[config.mk]
export PLATFORM = asap7
export DESIGN_NAME = param_half_adder
export DESIGN_NICKNAME = d
export VERILOG_FILES = /design/src/rtl/param_half_adder.sv
export SDC_FILE = /design/constraint.sdc
export NUM_CORES = 1
export LEC_CHECK = 0
export BUFFER_PORTS_ARGS = -buffer_cell BUFx2_ASAP7_75t_R
export CAP_MARGIN = 0
export CORE_AREA = 1.2 1.2 5.3 5.5
export CORNER = BC
export DETAILED_ROUTE_END_ITERATION = 10
export DIE_AREA = 0 0 6.5 6.7
export PLACE_DENSITY = 0.5
export SETUP_SLACK_MARGIN = 20.0
export SYNTH_ARGS = -nofsm -noshare
export SYNTH_HDL_FRONTEND = slang
export SYNTH_SLANG_ARGS = --single-unit
[constraint.sdc]
# times in ps, capacitances in fF
create_clock -name clk -period 550 [get_ports clk]
set_clock_uncertainty 15 [all_clocks]
set_input_delay 137.5 -clock clk [delete_from_list [all_inputs] [get_ports clk]]
set_output_delay 137.5 -clock clk [all_outputs]
set_load 5 [all_outputs]
[src/rtl/param_half_adder.sv]
// Registered WIDTH-bit unsigned adder without carry-in. The combinational sum is
// built as an explicit ripple chain: a half-adder cell at bit 0 and full-adder
// cells above it. Sum and carry-out are registered once, so results appear one
// cycle after the operands are sampled and a new pair can be accepted every cycle.
module param_half_adder #(
  parameter int unsigned WIDTH = 4
) (
  input  logic             clk,
  input  logic             rst,
  input  logic [WIDTH-1:0] a,
  input  logic [WIDTH-1:0] b,
  output logic [WIDTH-1:0] s,
  output logic             cout
);

  // carry[i] is the carry into bit i; carry[WIDTH] is the carry-out of the chain.
  logic [WIDTH:1]   carry;
  logic [WIDTH-1:0] sum_comb;

  logic [WIDTH-1:0] s_d, s_q;
  logic             cout_d, cout_q;

  for (genvar i = 0; i < WIDTH; i++) begin : g_bit
    if (i == 0) begin : g_half
      // No carry-in, so bit 0 only needs a half-adder cell.
      assign sum_comb[0] = a[0] ^ b[0];
      assign carry[1]    = a[0] & b[0];
    end else begin : g_full
      assign sum_comb[i] = a[i] ^ b[i] ^ carry[i];
      assign carry[i+1]  = (a[i] & b[i]) | (carry[i] & (a[i] ^ b[i]));
    end
  end

  // Next-state: capture the ripple result; reset is applied in the register.
  always_comb begin
    s_d    = sum_comb;
    cout_d = carry[WIDTH];
  end

  // Result register with synchronous active-high reset.
  always_ff @(posedge clk) begin
    if (rst) begin
      s_q    <= '0;
      cout_q <= 1'b0;
    end else begin
      s_q    <= s_d;
      cout_q <= cout_d;
    end
  end

  assign s    = s_q;
  assign cout = cout_q;

endmodule

[asap7_excerpts/config.mk]
# Excerpt of asap7/config.mk
# A value set with ?= is a default, which the design's own settings replace.
export DONT_USE_CELLS          = *x1p*_ASAP7* *xp*_ASAP7*
export DONT_USE_CELLS          += SDF* ICG*
export IO_PLACER_H             ?= M4
export IO_PLACER_V             ?= M5
export MIN_ROUTING_LAYER       ?= M2
export MIN_CLK_ROUTING_LAYER   ?= M4
export MAX_ROUTING_LAYER       ?= M7
[asap7_excerpts/tech.lef]
# Excerpt of asap7/lef/asap7_tech_1x_201209.lef
LAYER M1
  TYPE ROUTING ;
  DIRECTION VERTICAL ;
  PITCH 0.036 ;
  WIDTH 0.018 ;
END M1
LAYER M2
  TYPE ROUTING ;
  DIRECTION HORIZONTAL ;
  WIDTH 0.018 ;
  PITCH 0.045 0.036 ;
END M2
LAYER M3
  TYPE ROUTING ;
  DIRECTION VERTICAL ;
  PITCH 0.036 ;
  WIDTH 0.018 ;
END M3
LAYER M4
  TYPE ROUTING ;
  DIRECTION HORIZONTAL ;
  PITCH 0.048 ;
  WIDTH 0.024 ;
END M4
LAYER M5
  TYPE ROUTING ;
  DIRECTION VERTICAL ;
  PITCH 0.048 ;
  WIDTH 0.024 ;
END M5
LAYER M6
  TYPE ROUTING ;
  DIRECTION HORIZONTAL ;
  PITCH 0.064 ;
  WIDTH 0.032 ;
END M6
LAYER M7
  TYPE ROUTING ;
  DIRECTION VERTICAL ;
  PITCH 0.064 ;
  WIDTH 0.032 ;
  TYPE ROUTING ;
  DIRECTION VERTICAL ;
END M7
# Excerpt of asap7/lef/asap7sc7p5t_28_R_1x_220121a.lef
SITE asap7sc7p5t
  CLASS CORE ;
  SIZE 0.054 BY 0.270 ;
END asap7sc7p5t
[asap7_excerpts/setRC.tcl]
# Excerpt of asap7/setRC.tcl
# kohm/um and fF/um, for estimates until the routed wires are extracted.
set_layer_rc -layer M2 -resistance 4.62311E-02 -capacitance 1.84542E-01
set_layer_rc -layer M3 -resistance 3.63251E-02 -capacitance 1.53955E-01
set_layer_rc -layer M4 -resistance 2.03083E-02 -capacitance 1.89434E-01
set_layer_rc -layer M5 -resistance 1.93005E-02 -capacitance 1.71593E-01
set_layer_rc -layer M6 -resistance 1.18619E-02 -capacitance 1.76146E-01
set_layer_rc -layer M7 -resistance 1.25311E-02 -capacitance 1.47030E-01
set_wire_rc -signal -resistance 3.23151E-02 -capacitance 1.73323E-01
set_wire_rc -clock -resistance 5.13971E-02 -capacitance 1.44549E-01
[asap7_excerpts/cells.lib]
/* Parts of the Liberty data used for synthesis and timing (excerpt, values as in the source). It
   holds, for a selection of cell families, the type with the most instances after synthesis of the
   first run. It also covers part of the worst setup path after synthesis of the first run. Some of
   that path's arcs have their delay table, in full. Where several tables fit an arc's edges, the
   slowest sets its delay; tables that set no delay on this path are left out. Further tables are
   examples, with their first few index points only. All files have the units and conditions of the
   first. Everything else is left out. */
/* asap7/lib/NLDM/asap7sc7p5t_INVBUF_RVT_FF_nldm_220122.lib.gz */
library (asap7sc7p5t_INVBUF_RVT_FF_nldm_211120) {
  delay_model : table_lookup;
  capacitive_load_unit (1,ff);
  leakage_power_unit : "1pW";
  time_unit : "1ps";
  voltage_unit : "1V";
  input_threshold_pct_fall : 50;
  input_threshold_pct_rise : 50;
  nom_temperature : 0;
  nom_voltage : 0.77;
  output_threshold_pct_fall : 50;
  output_threshold_pct_rise : 50;
  slew_lower_threshold_pct_fall : 10;
  slew_lower_threshold_pct_rise : 10;
  slew_upper_threshold_pct_fall : 90;
  slew_upper_threshold_pct_rise : 90;
  operating_conditions (PVT_0P77V_0C) {
    process : 1;
    temperature : 0;
    voltage : 0.77;
  }
  lu_table_template (delay_template_7x7_x1) {
    variable_1 : input_net_transition;
    variable_2 : total_output_net_capacitance;
  }
  cell (INVx1_ASAP7_75t_R) {
    area : 0.04374;
    leakage_power () {
      value : 32.6162;
    }
    pin (Y) {
      direction : output;
      function : "!A";
      timing () {
        related_pin : "A";
        timing_sense : negative_unate;
        timing_type : combinational;
        cell_fall (delay_template_7x7_x1) {
          index_1 ("5, 10, 20, 40, 80, 160, 320");
          index_2 ("0.72, 1.44, 2.88, 5.76, 11.52, 23.04, 46.08");
          values ( \
            "4.69356, 6.37879, 9.72935, 16.3992, 29.7051, 56.2699, 109.458", \
            "5.91043, 7.93671, 11.3697, 17.9746, 31.2557, 57.8164, 110.967", \
            "7.4414, 10.1602, 14.3589, 21.2492, 34.4354, 61.0358, 114.182", \
            "9.35102, 13.0167, 18.6943, 27.2499, 40.9069, 67.4718, 120.526", \
            "11.6061, 16.525, 24.021, 35.6269, 53.035, 80.1167, 133.667", \
            "14.0438, 20.6049, 30.6629, 45.8437, 69.4384, 104.651, 159.314", \
            "15.9662, 24.7547, 38.2493, 58.9832, 90.5531, 137.12, 207.424" \
          );
        }
      }
    }
    pin (A) {
      direction : input;
      capacitance : 0.683716;
    }
  }
}
/* asap7/lib/NLDM/asap7sc7p5t_SIMPLE_RVT_FF_nldm_211120.lib.gz */
library (asap7sc7p5t_SIMPLE_RVT_FF_nldm_250407) {
  lu_table_template (delay_template_7x7) {
    variable_1 : input_net_transition;
    variable_2 : total_output_net_capacitance;
  }
  power_lut_template (power_template_7x7) {
    variable_1 : input_transition_time;
    variable_2 : total_output_net_capacitance;
  }
  cell (FAx1_ASAP7_75t_R) {
    area : 0.20412;
    cell_leakage_power : 145.43;
    leakage_power () {
      value : 145.43;
    }
    pin (CON) {
      direction : output;
      function : "(!A * !B) + (!A * !CI) + (!B * !CI)";
      internal_power () {
        related_pin : "CI";
        rise_power (power_template_7x7) {
          index_1 ("5, 10, 20");
          index_2 ("0.72, 1.44");
          values ( \
            "0.563796, 0.567679", \
            "0.555499, 0.561588", \
            "0.542444, 0.551325" \
          );
        }
      }
    }
    pin (SN) {
      direction : output;
      function : "(A * B * !CI) + (A * !B * CI) + (!A * B * CI) + (!A * !B * !CI)";
      timing () {
        related_pin : "CI";
        timing_sense : positive_unate;
        timing_type : combinational;
        when : "(!A * B)";
        cell_fall (delay_template_7x7) {
          index_1 ("5, 10, 20, 40, 80, 160, 320");
          index_2 ("0.72, 1.44, 2.88, 5.76, 11.52, 23.04, 46.08");
          values ( \
            "26.2513, 35.3848, 53.402, 89.0951, 160.297, 302.656, 587.313", \
            "27.638, 36.8233, 54.9027, 90.6886, 161.961, 304.28, 588.675", \
            "30.5261, 39.8049, 57.9584, 93.8075, 165.103, 307.413, 591.867", \
            "35.7476, 45.6047, 64.1416, 100.149, 171.524, 313.858, 598.42", \
            "43.4081, 54.8763, 75.4232, 112.767, 184.471, 326.955, 611.678", \
            "54.2142, 67.8727, 92.079, 134.595, 209.984, 353.174, 637.708", \
            "69.7499, 86.1384, 115.123, 165.58, 252.409, 404.132, 690.442" \
          );
        }
      }
    }
    pin (A) {
      direction : input;
      capacitance : 2.04328;
    }
    pin (B) {
      direction : input;
      capacitance : 2.24198;
    }
    pin (CI) {
      direction : input;
      capacitance : 1.65129;
    }
  }
  cell (NOR2x1_ASAP7_75t_R) {
    area : 0.08748;
    cell_leakage_power : 45.8729;
    leakage_power () {
      value : 45.8729;
    }
    pin (Y) {
      direction : output;
      function : "(!A * !B)";
    }
    pin (A) {
      direction : input;
      capacitance : 1.08944;
    }
    pin (B) {
      direction : input;
      capacitance : 1.10419;
    }
  }
  cell (XNOR2x1_ASAP7_75t_R) {
    area : 0.17496;
    cell_leakage_power : 147.466;
    leakage_power () {
      value : 147.466;
    }
    pin (Y) {
      direction : output;
      function : "(A * B) + (!A * !B)";
    }
    pin (A) {
      direction : input;
      capacitance : 1.68122;
    }
    pin (B) {
      direction : input;
      capacitance : 1.69924;
    }
  }
}
/* asap7/lib/NLDM/asap7sc7p5t_SEQ_RVT_FF_nldm_220123.lib */
library (asap7sc7p5t_SEQ_RVT_FF_nldm_220123) {
  power_lut_template (passive_power_template_7x1) {
    variable_1 : input_transition_time;
  }
  cell (DFFHQNx1_ASAP7_75t_R) {
    area : 0.2916;
    leakage_power () {
      value : 150.698;
    }
    pin (QN) {
      direction : output;
      function : "IQN";
    }
    pin (CLK) {
      direction : input;
      capacitance : 0.52201;
      internal_power () {
        when : "(!D * !QN)";
        fall_power (passive_power_template_7x1) {
          index_1 ("5, 10");
          values ( \
            "0.729938, 0.724046" \
          );
        }
      }
    }
    pin (D) {
      direction : input;
      capacitance : 0.62135;
    }
    ff (IQN,IQNN) {
      clocked_on : "CLK";
      next_state : "!D";
    }
  }
}
Cells and area after synthesis of the first run, for the excerpt's cell types --
Cells by type:
- INVx1 | number 7, area of all instances 0.306 µm²
- DFFHQNx1 | number 5, area of all instances 1.458 µm²
- NOR2x1 | number 4, area of all instances 0.350 µm²
- FAx1 | number 3, area of all instances 0.612 µm²
- XNOR2x1 | number 1, area of all instances 0.175 µm²
- other types (3) | number 3, area of all instances 0.379 µm²
- total | number 23, area of all instances 3.280 µm²

Cell delays on the worst setup path before layout of the first run --
OpenSTA, ideal clock, no wires.
Start of the path: kind input -> register, arrival at the input port 137.5 ps
Arc by arc:
- AND2x2 | timing arc A->Y, transitions fall->fall, slew at the input 0.0 ps, fanout 1, output load 1.65 fF, arc delay 13.4 ps
- FAx1 | timing arc CI->CON, transitions fall->rise, slew at the input 7.8 ps, fanout 1, output load 0.68 fF, arc delay 14.1 ps
- INVx1 | timing arc A->Y, transitions rise->fall, slew at the input 24.6 ps, fanout 1, output load 1.65 fF, arc delay 11.5 ps
- FAx1 | timing arc CI->CON, transitions fall->rise, slew at the input 14.0 ps, fanout 1, output load 0.68 fF, arc delay 15.9 ps
- INVx1 | timing arc A->Y, transitions rise->fall, slew at the input 25.6 ps, fanout 1, output load 1.65 fF, arc delay 11.6 ps
- FAx1 | timing arc CI->SN, transitions fall->fall, slew at the input 14.2 ps, fanout 1, output load 1.09 fF, arc delay 33.6 ps
- NOR2x1 | timing arc A->Y, transitions fall->rise, slew at the input 24.2 ps, fanout 1, output load 0.62 fF, arc delay 9.8 ps
At the end point: data arrival time 247.4 ps, data required time 519.6 ps, slack 272.2 ps

==> results of run 1 <==
==> layout by cell type, fill, tap and decap left out <==
cell type / netlist / final
NOR2x1: 4 / 4
AND2x2: 1 / 1
INVx1: 7 / 7
FAx1: 3 / 3
DFFHQNx1: 5 / 5
NOR2x2: 1 / 1
XNOR2x1: 1 / 1
BUFx2: 0 / 18
==> kinds of logic after synthesis <==
kind of cell	count (synthesis)
buffers and inverters	8
and+or+nand+nor	6
adders and majority gates	3
DFF	5
xor gates and xnor gates	1
==> per-layer routing <==
metal | GRT usage | up-vias | routed length (µm)
M1 | - | 87 | -
M2 | 0.0188 | 90 | 11
M3 | 0.0252 | 17 | 19
M4 | 0 | 12 | 2
M5 | 0.0391 | 0 | 16
M6 | 0 | 0 | 0
M7 | 0 | - | 0
==> state kept, by name, summed over array words and instances, names as in the netlist <==
signal  count
s           4
cout        1
==> stage by stage <==
step            util  cells  hold WS (ps)
3_5_place_dp   0.307     66           138
2_1_floorplan      -     23           126
5_1_grt        0.324     70           109
6_report       0.324     70           110
4_1_cts        0.324     70           110
3_3_place_gp   0.307     66           138
==> power by group <==
part | leakage (nW) | internal, mW | switching, mW
Sequential | 0.798 | 0.0156 | 0.000364
Clock | 0.174 | 0.00951 | 0.00536
Combinational | 1.68 | 0.00459 | 0.00618
==> worst paths after layout <==
check,depth (start not counted),startpoint,slack [ps],end
worst max-delay path,8,a[0],283,s[3]$_SDFF_PP0_
worst min-delay path,2,rst,110,cout$_SDFF_PP0_
==> final cells by class <==
type | instances | area, µm²
fill | 94 | 11.1
sequential | 5 | 1.46
multi-input combinational | 10 | 1.37
timing repair buffer | 14 | 1.02
tap | 30 | 0.875
inverter | 7 | 0.306
clock buffer | 4 | 0.292
==> impl_metrics.env, run 1 <==
export IMPL_ctsHoldBuffers=0
export IMPL_synth_net_count=36
export IMPL_netlist_area_um2=3.28
export IMPL_cts_sinks=5
export IMPL_drt_initial_drc_count=1
export IMPL_wirelength_um=49
export IMPL_portBuffers=14
export IMPL_min_period_ps=267
export IMPL_grt_max_degree=6
export IMPL_vdd_drop_max_v=0.00136
export IMPL_cts_tree="done"
export IMPL_max_stage_delay_ps=34
export IMPL_crit_family="adder cells"
export IMPL_synth_ff_type="DFFHQNx1"
export IMPL_clk_root_buffer_cell="BUFx2"
export IMPL_ctsResizeCount=0
export IMPL_synth_simple_area_share=0.178
export IMPL_final_layout_size_suffix_gt1_frac=0.500
export IMPL_synth_async_reset_ratio=0
export IMPL_post_dp_hpwl_um=49.5
export IMPL_finalSetupViolations=0
export IMPL_finalInstanceArea_um2=5.32
export IMPL_grt_pass1_vias=244
export IMPL_clk_pin_slew_ps=9
export IMPL_viasPerCell=2.94
export IMPL_die_w_um=6.50
export IMPL_syn_area_per_cell_um2=0.143
export IMPL_dpl_worst_slack_ps=251
export IMPL_synth_area_top_cells="DFFHQNx1, FAx1, NOR2x1"
export IMPL_cts_buffers=3
export IMPL_yosys_area_top_type="DFFHQNx1"
export IMPL_synth_top_area_share=0.444
export IMPL_placed_cell_area_um2=5.03
export IMPL_core_area_um2=16.4
export IMPL_drcViolationCount=0
export IMPL_area_delta_synth_final_pct=62.2
export IMPL_synth_seq_cells=5
export IMPL_powerDensity_nw_per_um2=7830
export IMPL_overflow=0
export IMPL_vias=206
export IMPL_postCtsSetupRepairBufs=0
export IMPL_synth_xor_area_frac=0.0533
export IMPL_yosysSeqAreaShare=0.444
export IMPL_postRouteAntennaNets=0
export IMPL_h_tree_depth=1
export IMPL_slowest_stage="FAx1"
export IMPL_nets=54
export IMPL_firstDrtPassIters=2
export IMPL_cts_path_max_buffers=2
export IMPL_synth_common_cells="INVx1, DFFHQNx1, NOR2x1, FAx1"
export IMPL_grt_total_usage=0.0159
export IMPL_gp_congestion=0.455
export IMPL_status="finished, final reports clean"
export IMPL_path_max_fanout=2
export IMPL_grt_pass1_wl_um=78
export IMPL_startpoint_type="input port"
export IMPL_yosysMostFrequentCell="INVx1"
export IMPL_worstPathRequired_ps=551
export IMPL_crit_type="input port to flip-flop"
export IMPL_yosysUniqueCellTypes=8
export IMPL_setup_tns_ps=0
export IMPL_die_area_um2=43.6
export IMPL_synth_warnings=1
export IMPL_rsz0062_at_grt="false"
export IMPL_rows=15
export IMPL_end_kind="flip-flop"
export IMPL_initial_core_util=0.200
export IMPL_synth_comb_area_leader="adder cells"
export IMPL_crit_chain="BUFx2 > AND2x2 > FAx1 > INVx1 > FAx1 > INVx1 > FAx1 > NOR2x1"
export IMPL_path_buf_inv=3
export IMPL_final_period_utilization=0.485
export IMPL_crit_path_frequent_cell="FAx1"
export IMPL_ioPinCount=15
export IMPL_max_slew_margin_rel=0.901
export IMPL_drv_slew=0
export IMPL_total_power_uw=41.6
export IMPL_synthAdderAreaFrac=0.187
export IMPL_synth_compound_area_share=0
export IMPL_fin_ws_ps=283
export IMPL_wire_per_inst_um=0.700
export IMPL_maxCapViolations=0
export IMPL_min_path_type="input port to flip-flop"
export IMPL_final_hold_violation_count=0
export IMPL_arrival_ps=268
export IMPL_worst_slew_pin_slew_ps=31.5
export IMPL_die_h_um=6.70
export IMPL_fmax_mhz=3750
export IMPL_n_antenna_cell=0
export IMPL_netlist_instances=23
export IMPL_leakage_nw=2.65
No activity file was read; power rests on OpenSTA's default activity.
==> run 2, diff against run 1 <==
--- a/config.mk
+++ b/config.mk
@@ -5,13 +5,14 @@
 export SDC_FILE = /design/constraint.sdc
 export NUM_CORES = 1
 export LEC_CHECK = 0
+export ABC_AREA = 1
 export BUFFER_PORTS_ARGS = -buffer_cell BUFx2_ASAP7_75t_R
 export CAP_MARGIN = 0
 export CORE_AREA = 1.2 1.2 5.3 5.5
 export CORNER = BC
 export DETAILED_ROUTE_END_ITERATION = 10
 export DIE_AREA = 0 0 6.5 6.7
-export PLACE_DENSITY = 0.5
+export PLACE_DENSITY = 0.49
 export SETUP_SLACK_MARGIN = 20.0
 export SYNTH_ARGS = -nofsm -noshare
 export SYNTH_HDL_FRONTEND = slang
==> constraint.sdc (replaced) <==
# times in ps, capacitances in fF
create_clock -name clk -period 280 [get_ports clk]
set_clock_uncertainty 15 [all_clocks]
set_input_delay 70 -clock clk [delete_from_list [all_inputs] [get_ports clk]]
set_output_delay 70 -clock clk [all_outputs]
set_load 5 [all_outputs]
==> impl_metrics.env, run 2 <==
export IMPL_min_period_ps=200
export IMPL_final_period_utilization=0.714
export IMPL_grt_pass1_vias=256
export IMPL_largest_reg_flops=4
export IMPL_startpoint_type="input port"
export IMPL_synth_warnings=1
export IMPL_rsz0062_at_grt="false"
export IMPL_nets=55
export IMPL_clk_pin_slew_ps=9
export IMPL_status="finished, final reports clean"
export IMPL_ioPinCount=15
export IMPL_clkPwrFrac=0.357
export IMPL_drt_initial_drc_count=2
export IMPL_dpl_worst_slack_ps=47.9
export IMPL_die_h_um=6.70
export IMPL_portBuffers=14
export IMPL_final_common_cell="BUFx2"
export IMPL_layout_common_cells="BUFx2, INVx1, DFFHQNx1"
export IMPL_die_w_um=6.50
export IMPL_crit_type="input port to flip-flop"
export IMPL_fill_cells=88
export IMPL_grt_total_usage=0.0159
export IMPL_leakage_nw=2.70
export IMPL_worstPathRequired_ps=280
export IMPL_wl_m3_um=22
export IMPL_finalSetupViolations=0
export IMPL_top_usage_layer="M5"
export IMPL_gp_congestion=0.459
export IMPL_netlist_instances=23
export IMPL_synth_seq_cells=5
export IMPL_dp_cells=67
export IMPL_cts_path_max_buffers=2
export IMPL_max_slew_margin_rel=0.900
export IMPL_fmax_mhz=5000
export IMPL_synth_net_count=36
export IMPL_drcViolationCount=0
export IMPL_postRouteAntennaNets=0
export IMPL_synth_area_top_cells="DFFHQNx1, FAx1, NOR2x1"
export IMPL_pwr_share_comb=0.258
export IMPL_synth_common_cells="INVx1, DFFHQNx1, NOR2x1, FAx1"
export IMPL_vdd_drop_max_v=0.00243
export IMPL_die_area_um2=43.6
export IMPL_vias=207
export IMPL_wl_m4_um=2
export IMPL_cts_tree="done"
export IMPL_final_layout_size_suffix_gt1_frac=0.512
export IMPL_worst_slew_pin_slew_ps=32.0
export IMPL_cts_buffers=3
export IMPL_synth_top_area_share=0.455
export IMPL_powerDensity_nw_per_um2=15100
export IMPL_maxCapViolations=0
export IMPL_syn_area_per_cell_um2=0.139
export IMPL_switching_share=0.286
export IMPL_post_dp_hpwl_um=49.2
export IMPL_ctsHoldBuffers=0
export IMPL_yosysUniqueCellTypes=8
export IMPL_h_tree_depth=1
export IMPL_arrival_ps=200
export IMPL_ctsResizeCount=0
export IMPL_area_delta_synth_final_pct=68.2
export IMPL_drv_slew=0
export IMPL_hold_start="rst"
export IMPL_core_area_um2=16.4
export IMPL_synth_async_reset_ratio=0
export IMPL_n_antenna_cell=0
export IMPL_overflow=0
export IMPL_postCtsSetupRepairBufs=0
export IMPL_rows=15
export IMPL_cts_sinks=5
export IMPL_min_delay_path_depth=2
export IMPL_wire_per_inst_um=0.676
export IMPL_grt_use_m4=0.000970
export IMPL_clk_root_buffer_cell="BUFx2"
export IMPL_min_path_type="input port to flip-flop"
export IMPL_initial_core_util=0.196
export IMPL_setup_tns_ps=0
export IMPL_slowest_stage="FAx1"
export IMPL_grt_max_degree=6
export IMPL_path_max_fanout=2
export IMPL_fin_cells=71
export IMPL_holdPathEnd="cout$_SDFF_PP0_"
export IMPL_use_m3=0.0297
export IMPL_max_stage_delay_ps=34
export IMPL_p_int_uw=58.1
export IMPL_yosysMostFrequentCell="INVx1"
export IMPL_netlist_area_um2=3.21
export IMPL_end_kind="flip-flop"
export IMPL_wl_m2_um=11
export IMPL_yosys_area_top_type="DFFHQNx1"
export IMPL_crit_chain="BUFx2 > AND2x4 > FAx1 > INVx1 > FAx1 > INVx1 > FAx1 > NOR2x1"
export IMPL_wirelength_um=48
export IMPL_grt_pass1_wl_um=76
export IMPL_yosysSeqAreaShare=0.455
export IMPL_firstDrtPassIters=2
export IMPL_p_seq_frac=0.385
export IMPL_synth_ff_type="DFFHQNx1"
export IMPL_p_sw_uw=23.2
export IMPL_total_power_uw=81.4
export IMPL_viasPerCell=2.92
export IMPL_final_hold_violation_count=0
export IMPL_fin_ws_ps=80.0
export IMPL_use_m2=0.0154
export IMPL_crit_path_frequent_cell="FAx1"
-- run 2: cell types whose count changed in the layout (fill, tap and decap cells not counted), sizes merged --
cell   previous run  this run
INV               7         8
XNOR2             1         0
OAI21             0         1
-- run 2: how the worst max path moves through the flow --
stage,start,slack [ps],to
finish,a[0],80,s[3]$_SDFF_PP0_
global route,a[0],73,s[3]$_SDFF_PP0_
CTS,a[0],79,s[3]$_SDFF_PP0_
detailed placement,a[0],48,s[3]$_SDFF_PP0_
global placement,a[0],47,s[3]$_SDFF_PP0_
floorplan,a[0],70,s[3]$_SDFF_PP0_
-- run 2: final cells by class --
cell class | count | area [µm²] | share of cell area
inverters | 8 | 0.379 | 0.0703
flip-flops and latches | 5 | 1.46 | 0.270
multi-input cells | 10 | 1.37 | 0.254
repair buffers | 14 | 1.02 | 0.189
well taps | 30 | 0.875 | 0.162
clock buffers | 4 | 0.292 | 0.0541
-- run 2: power groups by stage --
| stage | Sequential (mW) | Combinational [mW] | Clock (mW) |
|---|---|---|---|
| 2_1_floorplan | 0.0318 | 0.0131 | 0 |
| 3_3_place_gp | 0.0319 | 0.0213 | 0 |
| 3_5_place_dp | 0.0319 | 0.0214 | 0 |
| 4_1_cts | 0.0313 | 0.0214 | 0.0295 |
| 5_1_grt | 0.0314 | 0.0220 | 0.0305 |
| 6_report | 0.0313 | 0.0210 | 0.0291 |
-- run 2: per-layer routing --
| layer | up-vias | part of all wire |
|---|---|---|
| M7 | - | 0 |
| M6 | 0 | 0 |
| M5 | 0 | 0.25 |
| M4 | 10 | 0.042 |
| M3 | 15 | 0.46 |
| M2 | 91 | 0.23 |
| M1 | 91 | - |
-- run 2: cell families after synthesis --
kind of cell,count (synthesis),share of synthesized area
buf+inv,8,0.118
simple gates,6,0.200
flops,5,0.455
fa+ha+maj,3,0.191
compound gates,1,0.0364
-- run 2: worst max-delay path, delay by kind of cell --
kind / cells / cell delay [ps]
fa+ha+maj: 3 / 66
buf+inv: 3 / 37
simple gates: 2 / 27
-- run 2: through the flow --
stage,hold slack (ps),utilization,area [µm²]
floorplan,50.2,-,3.21
global placement,70.1,0.311,5.10
detailed placement,70.1,0.311,5.10
CTS,42.1,0.329,5.39
global route,42.4,0.329,5.39
finish,42.0,0.329,5.39
==> run 3, diff against run 2 <==
--- a/config.mk
+++ b/config.mk
@@ -12,7 +12,7 @@
 export CORNER = BC
 export DETAILED_ROUTE_END_ITERATION = 10
 export DIE_AREA = 0 0 6.5 6.7
-export PLACE_DENSITY = 0.49
+export PLACE_DENSITY = 0.51
 export SETUP_SLACK_MARGIN = 20.0
 export SYNTH_ARGS = -nofsm -noshare
 export SYNTH_HDL_FRONTEND = slang
==> constraint.sdc (replaced) <==
# times in ps, capacitances in fF
create_clock -name clk -period 180 [get_ports clk]
set_clock_uncertainty 15 [all_clocks]
set_input_delay 45 -clock clk [delete_from_list [all_inputs] [get_ports clk]]
set_output_delay 45 -clock clk [all_outputs]
set_load 5 [all_outputs]
==> impl_metrics.env, run 3 (synthesized netlist as in run 2, its figures left out) <==
export IMPL_holdPathEnd="s[3]$_SDFF_PP0_"
export IMPL_n_antenna_cell=0
export IMPL_firstDrtPassIters=1
export IMPL_largest_reg_flops=4
export IMPL_layout_common_cells="BUFx2, INVx1, DFFHQNx1"
export IMPL_final_layout_size_suffix_gt1_frac=0.545
export IMPL_powerDensity_nw_per_um2=22700
export IMPL_drt_initial_drc_count=0
export IMPL_cts_buffers=3
export IMPL_cts_sinks=5
export IMPL_post_dp_hpwl_um=49.3
export IMPL_p_seq_frac=0.379
export IMPL_h_tree_depth=1
export IMPL_ioPinCount=15
export IMPL_dpl_worst_slack_ps=-23.4
export IMPL_wirelength_um=47
export IMPL_status="finished, final reports clean"
export IMPL_vdd_drop_max_v=0.00406
export IMPL_maxCapViolations=0
export IMPL_final_hold_violation_count=0
export IMPL_min_period_ps=172
export IMPL_viasPerCell=2.86
export IMPL_cts_tree="done"
export IMPL_die_area_um2=43.6
export IMPL_final_period_utilization=0.955
export IMPL_portBuffers=14
export IMPL_ctsResizeCount=0
export IMPL_pwr_share_comb=0.269
export IMPL_top_usage_layer="M3"
export IMPL_finalSetupViolations=0
export IMPL_use_m2=0.0231
export IMPL_setup_tns_ps=0
export IMPL_initial_core_util=0.196
export IMPL_core_area_um2=16.4
export IMPL_vias=212
export IMPL_clkPwrFrac=0.351
export IMPL_end_kind="flip-flop"
export IMPL_grt_pass1_vias=243
export IMPL_wire_per_inst_um=0.635
export IMPL_grt_max_degree=6
export IMPL_grt_total_usage=0.0155
export IMPL_ctsHoldBuffers=0
export IMPL_worstPathRequired_ps=180
export IMPL_rsz0062_at_grt="true"
export IMPL_hold_start="rst"
export IMPL_final_common_cell="BUFx2"
export IMPL_switching_share=0.283
export IMPL_max_slew_margin_rel=0.901
export IMPL_grt_pass1_wl_um=79
export IMPL_rows=15
export IMPL_clk_pin_slew_ps=9
export IMPL_crit_type="input port to flip-flop"
export IMPL_p_sw_uw=36.4
export IMPL_leakage_nw=2.90
export IMPL_die_h_um=6.70
export IMPL_area_delta_synth_final_pct=76.3
export IMPL_grt_use_m4=0.00582
export IMPL_clk_root_buffer_cell="BUFx2"
export IMPL_post_route_util=0.345
export IMPL_startpoint_type="input port"
export IMPL_drcViolationCount=0
export IMPL_fmax_mhz=5820
export IMPL_cts_path_max_buffers=2
export IMPL_gp_congestion=0.447
export IMPL_p_int_uw=91.9
export IMPL_min_delay_path_depth=2
export IMPL_arrival_ps=172
export IMPL_use_m3=0.0274
export IMPL_nets=58
export IMPL_postCtsSetupRepairBufs=0
export IMPL_path_max_fanout=2
export IMPL_worst_slew_pin_slew_ps=31.6
export IMPL_overflow=0
export IMPL_fin_ws_ps=8.08
export IMPL_die_w_um=6.50
export IMPL_min_path_type="input port to flip-flop"
export IMPL_drv_slew=0
export IMPL_postRouteAntennaNets=0
run 3: critical path, stage by stage:
cell and delay (ps):
BUFx2 12, AND2x4 15, FAx1 14, INVx1 12, FAx1 16, INVx1 12
FAx1 35, NOR2x1 10
run 3: worst max path at each step:
stage | start | to | slack (ps) | cells after the start
2_1_floorplan | a[0] | s[3]$_SDFF_PP0_ | -5 | 7
3_3_place_gp | a[0] | s[3]$_SDFF_PP0_ | -22 | 8
3_5_place_dp | a[0] | s[3]$_SDFF_PP0_ | -23 | 8
4_1_cts | a[0] | s[3]$_SDFF_PP0_ | 7 | 8
5_1_grt | a[0] | s[3]$_SDFF_PP0_ | 3 | 8
6_report | a[0] | s[3]$_SDFF_PP0_ | 8 | 8
run 3: cell type report:
| type | count | area [µm²] |
|---|---|---|
| Tap cell | 30 | 0.875 |
| Timing Repair Buffer | 17 | 1.28 |
| Fill cell | 92 | 10.7 |
| Multi-Input combinational cell | 10 | 1.37 |
| Clock buffer | 4 | 0.292 |
| Sequential cell | 5 | 1.46 |
| Inverter | 8 | 0.379 |
run 3: through the flow:
| step | cells | instance area [µm²] | power (mW) | hold WS, ps |
|---|---|---|---|---|
| after floorplan | 23 | 3.21 | 0.0699 | 25.2 |
| after global placement | 70 | 5.37 | 0.0845 | 45.4 |
| after detailed placement | 70 | 5.37 | 0.0846 | 45.5 |
| after CTS | 74 | 5.66 | 0.129 | 17.6 |
| after global routing | 74 | 5.66 | 0.133 | 17.7 |
| final | 74 | 5.66 | 0.128 | 17.9 |
run 3: per-layer routing:
layer / wire (µm) / part of all wire
M2: 12 / 0.26
M3: 21 / 0.45
M4: 6 / 0.13
M5: 7 / 0.15
M6: 0 / 0
M7: 0 / 0
run 3: power by group through the flow:
| stage | registers, mW | logic, mW | clock network [mW] |
|---|---|---|---|
| after CTS | 0.0487 | 0.0351 | 0.0457 |
| after detailed placement | 0.0496 | 0.0351 | 0 |
| after global placement | 0.0495 | 0.0349 | 0 |
| after global routing | 0.0489 | 0.0362 | 0.0477 |
| after floorplan | 0.0495 | 0.0204 | 0 |
| final | 0.0487 | 0.0346 | 0.0451 |
